`config.mk`:
```
export PLATFORM = ihp-sg13g2
export DESIGN_NAME = apb_protocol
export DESIGN_NICKNAME = d
export VERILOG_FILES = /design/src/rtl/apb_protocol.sv
export SDC_FILE = /design/constraint.sdc
export NUM_CORES = 2
export LEC_CHECK = 0
export BUFFER_PORTS_ARGS = -buffer_cell sg13g2_buf_2
export CAP_MARGIN = 15
export CORE_UTILIZATION = 35
export CTS_CLUSTER_SIZE = 8
export DETAILED_ROUTE_END_ITERATION = 10
export PLACE_DENSITY = 0.58
export SETUP_SLACK_MARGIN = 0.02
export SLEW_MARGIN = 20
export SYNTH_ARGS = -nofsm -noshare
export SYNTH_HDL_FRONTEND = slang
export SYNTH_SLANG_ARGS = --single-unit
```
`constraint.sdc`:
```
create_clock -name PCLK -period 2.65 [get_ports PCLK]
set_input_delay 0.53 -clock PCLK [delete_from_list [all_inputs] [get_ports PCLK]]
set_output_delay 0.53 -clock PCLK [all_outputs]
set_load 0.01 [all_outputs]
```
`src/rtl/apb_protocol.sv`:
```
// rtl/apb_protocol.sv - APB master FSM with GPIO register file and UART receive slave
//
// Ports:
//   PCLK              clock; all state updates on its rising edge
//   PENABLE           access-phase enable; 1 completes the pending transfer
//   PWRITE            1 = write, 0 = read
//   transfer          request to start or continue transfers
//   PRESETn           asynchronous active-low reset
//   apb_writeAddr     register address used for writes
//   apb_readAddr      register address used for reads
//   apb_writeData     write data
//   PSEL              01 = GPIO, 10 = UART, 00/11 = no slave
//   apb_readData_out  registered read data
//   rx                UART serial receive line (idles high)

module apb_protocol (
    input  logic        PCLK,
    input  logic        PENABLE,
    input  logic        PWRITE,
    input  logic        transfer,
    input  logic        PRESETn,
    input  logic [4:0]  apb_writeAddr,
    input  logic [4:0]  apb_readAddr,
    input  logic [31:0] apb_writeData,
    input  logic [1:0]  PSEL,
    output logic [31:0] apb_readData_out,
    input  logic        rx
);

    typedef enum logic [1:0] {IDLE, SETUP, ACCESS} state_t;
    typedef enum logic [1:0] {R_IDLE, R_START, R_DATA, R_STOP} rx_state_t;

    state_t      state, state_next;
    logic        latch_en;
    logic        complete;

    logic [1:0]  lat_sel;
    logic        lat_write;
    logic [4:0]  lat_addr;
    logic [31:0] lat_data;

    logic [31:0] gpio [32];

    logic [15:0] baud_div;
    logic [7:0]  rx_data;
    logic        rx_valid;
    logic        overrun;

    logic        rx_meta, rx_sync, rx_prev;
    rx_state_t   rx_state;
    logic [15:0] bit_cnt;
    logic [2:0]  bit_idx;
    logic [7:0]  shreg;

    logic [15:0] baud_eff;
    logic [15:0] half_cnt;
    logic        bit_end;
    logic        frame_ok;

    logic        wr_gpio, wr_uart, rd_done;
    logic        clr_valid, clr_ovr;
    logic [31:0] uart_rd;
    logic [31:0] rd_mux;

    // ---------------- master FSM ----------------
    always_ff @(posedge PCLK or negedge PRESETn) begin
        if (!PRESETn) state <= IDLE;
        else          state <= state_next;
    end

    always_comb begin
        state_next = state;
        case (state)
            IDLE:    if (transfer) state_next = SETUP;
            SETUP:   state_next = ACCESS;
            ACCESS:  if (PENABLE) state_next = transfer ? SETUP : IDLE;
            default: state_next = IDLE;
        endcase
    end

    always_comb begin
        latch_en = (state == SETUP);
        complete = (state == ACCESS) && PENABLE;
    end

    // Request captured during SETUP so the access phase works on a stable copy.
    always_ff @(posedge PCLK or negedge PRESETn) begin
        if (!PRESETn) begin
            lat_sel   <= 2'b00;
            lat_write <= 1'b0;
            lat_addr  <= 5'd0;
            lat_data  <= 32'd0;
        end else if (latch_en) begin
            lat_sel   <= PSEL;
            lat_write <= PWRITE;
            lat_addr  <= PWRITE ? apb_writeAddr : apb_readAddr;
            lat_data  <= apb_writeData;
        end
    end

    assign wr_gpio   = complete &&  lat_write && (lat_sel == 2'b01);
    assign wr_uart   = complete &&  lat_write && (lat_sel == 2'b10);
    assign rd_done   = complete && !lat_write;
    assign clr_valid = rd_done && (lat_sel == 2'b10) && (lat_addr == 5'h00);
    assign clr_ovr   = rd_done && (lat_sel == 2'b10) && (lat_addr == 5'h01);

    // ---------------- GPIO register file ----------------
    always_ff @(posedge PCLK or negedge PRESETn) begin
        if (!PRESETn) begin
            for (int i = 0; i < 32; i++) gpio[i] <= 32'd0;
        end else if (wr_gpio) begin
            gpio[lat_addr] <= lat_data;
        end
    end

    // ---------------- read path ----------------
    always_comb begin
        uart_rd = 32'd0;
        case (lat_addr)
            5'h00:   uart_rd = {24'd0, rx_data};
            5'h01:   uart_rd = {30'd0, overrun, rx_valid};
            5'h02:   uart_rd = {16'd0, baud_div};
            default: uart_rd = 32'd0;
        endcase
    end

    always_comb begin
        rd_mux = 32'd0;
        case (lat_sel)
            2'b01:   rd_mux = gpio[lat_addr];
            2'b10:   rd_mux = uart_rd;
            default: rd_mux = 32'd0;
        endcase
    end

    always_ff @(posedge PCLK or negedge PRESETn) begin
        if (!PRESETn)     apb_readData_out <= 32'd0;
        else if (rd_done) apb_readData_out <= rd_mux;
    end

    // ---------------- UART BAUD_DIV ----------------
    always_ff @(posedge PCLK or negedge PRESETn) begin
        if (!PRESETn)                            baud_div <= 16'd16;
        else if (wr_uart && lat_addr == 5'h02)   baud_div <= lat_data[15:0];
    end

    // A divider of 0 behaves as 1; half_cnt is the last count of the
    // half-bit wait before the start bit is rechecked.
    always_comb begin
        baud_eff = (baud_div == 16'd0) ? 16'd1 : baud_div;
        half_cnt = (baud_eff[15:1] == 15'd0) ? 16'd0 : {1'b0, baud_eff[15:1]} - 16'd1;
        bit_end  = (bit_cnt >= baud_eff - 16'd1);
        frame_ok = (rx_state == R_STOP) && bit_end && rx_sync;
    end

    // ---------------- UART receiver ----------------
    always_ff @(posedge PCLK or negedge PRESETn) begin
        if (!PRESETn) begin
            rx_meta  <= 1'b1;
            rx_sync  <= 1'b1;
            rx_prev  <= 1'b1;
            rx_state <= R_IDLE;
            bit_cnt  <= 16'd0;
            bit_idx  <= 3'd0;
            shreg    <= 8'd0;
            rx_data  <= 8'd0;
            rx_valid <= 1'b0;
            overrun  <= 1'b0;
        end else begin
            rx_meta <= rx;
            rx_sync <= rx_meta;
            rx_prev <= rx_sync;

            case (rx_state)
                R_IDLE: begin
                    if (rx_prev && !rx_sync) begin
                        rx_state <= R_START;
                        bit_cnt  <= 16'd0;
                    end
                end
                R_START: begin
                    if (bit_cnt >= half_cnt) begin
                        bit_cnt <= 16'd0;
                        bit_idx <= 3'd0;
                        // A line back high at mid start bit was a glitch.
                        rx_state <= rx_sync ? R_IDLE : R_DATA;
                    end else begin
                        bit_cnt <= bit_cnt + 16'd1;
                    end
                end
                R_DATA: begin
                    if (bit_end) begin
                        bit_cnt <= 16'd0;
                        shreg   <= {rx_sync, shreg[7:1]};
                        if (bit_idx == 3'd7) rx_state <= R_STOP;
                        else                 bit_idx  <= bit_idx + 3'd1;
                    end else begin
                        bit_cnt <= bit_cnt + 16'd1;
                    end
                end
                R_STOP: begin
                    if (bit_end) begin
                        bit_cnt  <= 16'd0;
                        rx_state <= R_IDLE;
                    end else begin
                        bit_cnt <= bit_cnt + 16'd1;
                    end
                end
                default: rx_state <= R_IDLE;
            endcase

            if (clr_valid) rx_valid <= 1'b0;
            if (clr_ovr)   overrun  <= 1'b0;
            // A byte landing on the same edge as a clearing read takes priority.
            if (frame_ok) begin
                rx_data  <= shreg;
                rx_valid <= 1'b1;
                if (rx_valid) overrun <= 1'b1;
            end
        end
    end

endmodule

```
After elaboration in Yosys (flattened, before gate mapping). Cells that the tools add are included.

Register bits after elaboration: 1156. Logic and storage cells: 138.

$add $sub $neg: 4. Magnitude comparators: 4. Equality and inequality tests: 18. Mux-type cells: 35. Bitwise operators: 1. Reductions and logical operators: 27.

Operators with widths (number): bitwise mux 1024 bit (1); binary-select mux 32 bit (select 5 bit) (1); demux 32 bit (select 5 bit) (1); 2-to-1 mux 32 bit (3); one-hot mux 16 bit (3 select lines) (2); 2-to-1 mux 16 bit (5); one-hot mux 32 bit (2 select lines) (1); greater-or-equal comparator 16 bit (2); adder 16 x 1 -> 16 bit, second input constant (1); zero test 16 bit (1); 2-to-1 mux 2 bit (8); inequality test 2 bit, second input constant (8); subtractor 15 x 1 -> 16 bit, second input constant (1); subtractor 16 x 1 -> 16 bit, second input constant (1); zero test 15 bit (1); logical AND 1 bit (13); 2-to-1 mux 3 bit (3); == test 2 bit, second input constant (4); one-hot mux 2 bit (4 select lines) (1); == test 2 x 1 -> 1 bit, second input constant (3); greater-or-equal comparator 6 bit, second input constant (1); less-than comparator 6 x 1 -> 1 bit, second input constant (1); 2-to-1 mux 1 bit (6); inverter 5 -> 6 bit (1); other kinds (15) (19).

Logic depth before layout (Yosys ltp).
Depth in word-level cells: 8. Mapped depth: 17. Depth with buffers taken out: 10.

Worst setup path after synthesis. OpenSTA, ideal clock, no wires.

Kind: flip-flop to flip-flop. Start point: reg baud_div[9]. End point: reg rx_data[1]. Arrival: 1862 ps. Path slack: 666 ps. Stages on the path, launching flop included: 17. Clock period less this slack: 1984 ps. Cells stage by stage: dfrbpq_1 -> buf_8 -> or4_1 -> buf_2 -> nor2_1 -> buf_4 -> nand2b_1 -> a221oi_1 -> o21ai_1 -> a21o_1 -> a221oi_1 -> o21ai_1 -> buf_4 -> buf_16 -> nor3_2 -> buf_8 -> mux2_1.

Cells in the longest elaborated chain, start to end: 6.

RTL lines: start: declaration (RTL line 44) `logic [15:0] baud_div;`; start signal: assignment (RTL line 144) `else if (wr_uart && lat_addr == 5'h02) baud_div <= lat_data[15:0];`; zero test 16 bit (RTL line 150) `baud_eff = (baud_div == 16'd0) ? 16'd1 : baud_div;`; 2-to-1 mux 16 bit * (RTL line 150); subtractor 16 x 1 -> 16 bit * (RTL line 152) `bit_end = (bit_cnt >= baud_eff - 16'd1);`; greater-or-equal comparator 16 bit * (RTL line 152); logical AND 1 bit * (2 in series) (RTL line 153) `frame_ok = (rx_state == R_STOP) && bit_end && rx_sync;`; end signal: assignment (RTL line 216) `rx_data <= shreg;`; end: declaration (RTL line 45) `logic [7:0] rx_data;`.

Every way passes the cells marked *; elsewhere a longest branch is shown, timed or not. A chain may end at the register's enable or synchronous reset.

Worst setup path in the final report.
Start point: reg baud_div[12]. End point: reg bit_cnt[8].

Cells in the longest elaborated chain, start to end: 7. Elaborated cells between the ends (all ways): 11.

RTL lines: zero test 16 bit (RTL line 150); 2-to-1 mux 16 bit * (RTL line 150); subtractor 15 x 1 -> 16 bit or zero test 15 bit (tied branches) (RTL line 151) `half_cnt = (baud_eff[15:1] == 15'd0) ? 16'd0 : {1'b0, baud_eff[15:1]} - 16'd1;`; 2-to-1 mux 16 bit (RTL line 151); greater-or-equal comparator 16 bit (RTL line 182) `if (bit_cnt >= half_cnt) begin`; 2-to-1 mux 16 bit (RTL line 182); one-hot mux 16 bit (3 select lines) * (RTL line 174) `case (rx_state)`; end signal: assignment (RTL line 188) `bit_cnt <= bit_cnt + 16'd1;`; end signal: assignment (RTL line 198) `bit_cnt <= bit_cnt + 16'd1;`; end signal: assignment (RTL line 206) `bit_cnt <= bit_cnt + 16'd1;`; end: declaration (RTL line 51) `logic [15:0] bit_cnt;`.

Marks and branches as above.

==> results.md <==
- Status: finished with violations
- Failing checks: max-fanout violations
- Hold Fails Final Rpt: 0
- First-pass GRT wire length: slightly above 300000 µm
- CP startpoint: baud_div[12]
- Share of layout cells above drive strength 1: 0.127
- Mapped Area: 96900 µm²
- IO Port Bufs: roughly 80
- Setup Buffers After CTS: 0
- LEAKAGE: approximately 11000 nW
- Core ar.: roughly 270000 µm²
- Power per Cell Area: 474 nW/µm²
- Root Driver: buf_16
- Critical path class: register to register
- CP startpoint kind: register
- Grt ovf: 0
- Switching share of power: 0.200
- Setup crit end: bit_cnt[8]
- Max H-tree Level: 5
- DRC viols: 0
- Comb pwr share: 0.170
- Worst slew pin tran: roughly 0.63 ns
- Unrepaired setup endpoints after global routing: false
- Setup TNS: 0 ns
- Initial DRC count: roughly 1800
- Number of synthesized register bits: roughly 1200
- Crit. End Element: register
- Reg2reg start: baud_div[12]
- Number of diodes: 0
- Slew Limit Fails: 0
- GRT Util Overall: 0.0860
- TritonCTS buffer count: slightly below 200
- Setup violations, final: 0
- Reg area: roughly 57000 µm²
- Tapcell count: 0
- Worst min path class: register to register
- Final Cycle Share: 0.931
- Multi-input logic area: roughly 36000 µm²
- Drt via density: about 7.5
- Die area: 315000 µm²
- Yosys warnings: 1
- Chip width: between 500 and 600 µm
- Syn_nets: 3698
- Max-fanout violation count: 1
- Longest Clk Path Bufs: 4
- Mapped Cells: ~3600
- Max-capacitance violation count: 0
- Hold WS: just under 0.2 ns
- Cell Int Power: ~42 mW
- Drt pass-1 iters: 4
- Post-DRT Antenna Nets: 0
- Via count: between 30000 and 40000
- Clock skew: between 0.02 and 0.025 ns
- TritonCTS clock tree: built
- Initial antenna violation count: 3
- Max Freq: slightly above 400 MHz
- Worst rel slew slack: 0.749
- Sequential power share: 0.504
- VDD IR-drop max: around 8.4 mV
- Initial Util: 0.353
- IO Count: between 80 and 90
- R2r endpoint: bit_cnt[8]
- Switching power: 10.5 mW
- Area growth from synthesis to layout: 14.0%
- Vias in the first global route: about 35000
- Largest net degree at the start of global routing: 17
- Hold_buf cts: 0
- Worst Reg2Reg Path Length in Cells: 12
- Routed WL per cell: 49.7 µm
- Post-synthesis cell type count: 37
- Clock share of power: 0.326
- Placer congestion estimate: around 0.46
- R2r setup slk: about 0.18 ns
- Syn avg cell area: ~27 µm²
- Crit Path Max Fanout: 8
- Die H: roughly 560 µm
- Period minus WS final: between 2 and 2.5 ns
- Worst EP required: 2.95 ns
- FP Rows: between 100 and 150
- Worst skew pair latency: between 0.4 and 0.5 ns
- Sequential fraction of the synthesis area: 0.585
- Detailed placement HPWL: approximately 160000 µm
- PostCTS Resize Cnt: 0
- Arrival time worst endpoint: roughly 2.8 ns
- DRT Wirelength: around 210000 µm
- Final #Nets: 4321
- Clock transition at path regs: around 0.02 ns
- Clock sink total: about 1200
- Filler instances: approximately 16000
## power by group through the flow
stage / Sequential [mW] / Clock (mW) / Combinational [mW]
2_1_floorplan: 26.0 / 0 / 6.78
3_3_place_gp: 26.6 / 0 / 8.90
3_5_place_dp: 26.6 / 0 / 8.92
4_1_cts: 26.4 / 17.1 / 8.93
5_1_grt: 26.5 / 17.8 / 9.44
6_report: 26.4 / 17.1 / 8.90
## worst min path at each step
stage,startpoint,to,slack (ns),depth (start not counted)
floorplan,rx_meta,rx_sync,0.18,0
global placement,rx_meta,rx_sync,0.19,0
detailed placement,rx_meta,rx_sync,0.19,0
CTS,rx,rx_meta,0.13,2
global route,rx,rx_meta,0.13,2
finish,rx_meta,rx_sync,0.20,0
## area by class of cell
type,instances,area share
flip-flops and latches,1156,0.513
multi-input cells,1986,0.327
clock buffers,209,0.0859
repair buffers,887,0.0712
inverters,46,0.00227
clock inverters,1,0.0000986
## worst max-delay path, stage by stage (launching register included)
cell      delay, ns
dfrbpq_1       0.24
or4_1          0.26
nor2_1         0.26
a21oi_2        0.17
mux2_1         0.15
a221oi_1       0.16
and3_1         0.15
a221oi_1       0.07
o21ai_1        0.33
a221oi_1       0.20
buf_8          0.13
buf_2          0.14
nor2_2         0.07
## stage by stage
stage | instance area, µm² | power, mW | setup slack [ns] | std cells | util
floorplan | 96900 | 32.8 | 0.666 | 3648 | -
detailed placement | 101000 | 35.5 | 0.0667 | 4070 | 0.368
global route | 110000 | 53.7 | 0.0371 | 4285 | 0.403
global placement | 101000 | 35.5 | 0.130 | 4070 | 0.368
CTS | 110000 | 52.4 | 0.0354 | 4280 | 0.402
finish | 110000 | 52.4 | 0.184 | 4285 | 0.403
## placed cells by master (no fill, tap or decap), types with 2 or more instances in the layout
cell type  netlist  layout
a22oi_1        171     171
a21o_1          11      11
nor3_2           5       5
a21oi_1         34      34
nor4_1           9       9
buf_8           11      36
buf_4           13      56
and2_1          23      23
nor2b_1         21      21
and3_1           7       7
nand4_1         46      46
or2_1            4       4
and4_1           4       4
nand3b_1         5       5
nand2_1         57      57
nand2b_1        12      12
mux2_1        1099    1099
nor2_2          12      12
nand2_2          2       2
mux4_1         256     256
xnor2_1         18      18
buf_1          416     580
inv_1           46      46
or4_1            8       8
xor2_1           2       2
nand3_1         43      43
nor4_2           3       3
buf_2           15     214
dfrbpq_1      1156    1156
nor3_1          15      15
a21oi_2          5       5
o21ai_1         56      56
a221oi_1        17      17
or3_1            2       2
buf_16           5     210
nor2_1          38      38
## cells in the mapped netlist
library cell	count	area [µm²]
buf_8	11	259
and4_1	4	58.1
or2_1	4	36.3
a21oi_2	5	72.6
a22oi_1	171	1860
nand3b_1	5	63.5
nor4_2	3	65.3
o21ai_1	56	508
and3_1	7	88.9
dfrbpq_1	1156	56600
nand4_1	46	501
nor4_1	9	98.0
mux4_1	256	9750
nor2_2	12	131
or3_1	2	25.4
buf_2	15	136
nor2_1	38	276
nand2_1	57	414
a21oi_1	34	308
nor3_1	15	136
xnor2_1	18	261
buf_1	416	3020
nand2_2	2	21.8
or4_1	8	116
nor2b_1	21	191
nand2b_2	1	14.5
mux2_1	1099	19900
nor3_2	5	81.6
and2_1	23	209
xor2_1	2	29.0
nand2b_1	12	109
a21o_1	11	140
inv_1	46	250
buf_16	5	227
nand3_1	43	390
buf_4	13	189
a221oi_1	17	247
## registers in the layout (all words and copies together) (netlist names), 3 cells and up
name,cells
apb_readData_out,32
rx_data,8
gpio,1024
lat_data,32
shreg,8
bit_cnt,16
lat_addr,5
bit_idx,3
baud_div,16
## metal layers
metal   global-route usage  part of all wire  vias up  routed length (µm)
Metal1                   -                 -    15915                   -
Metal2               0.197              0.51    15711              109000
Metal3               0.150              0.48      360              102000
Metal4            0.000495             0.014        6                2890
Metal5                   0           0.00018        -                  38
## cell families (layout without fill, tap and decap cells)
group / Yosys count / count (layout) / share of synthesized area
muxes: 1355 / 1355 / 0.307
DFF: 1156 / 1156 / 0.585
buffers and inverters: 506 / 1143 / 0.0421
and+or+nand+nor: 317 / 317 / 0.0312
AOI/OAI and AO/OA: 294 / 294 / 0.0323
xor gates and xnor gates: 20 / 20 / 0.00300
Power figures use the tool's default switching activity.
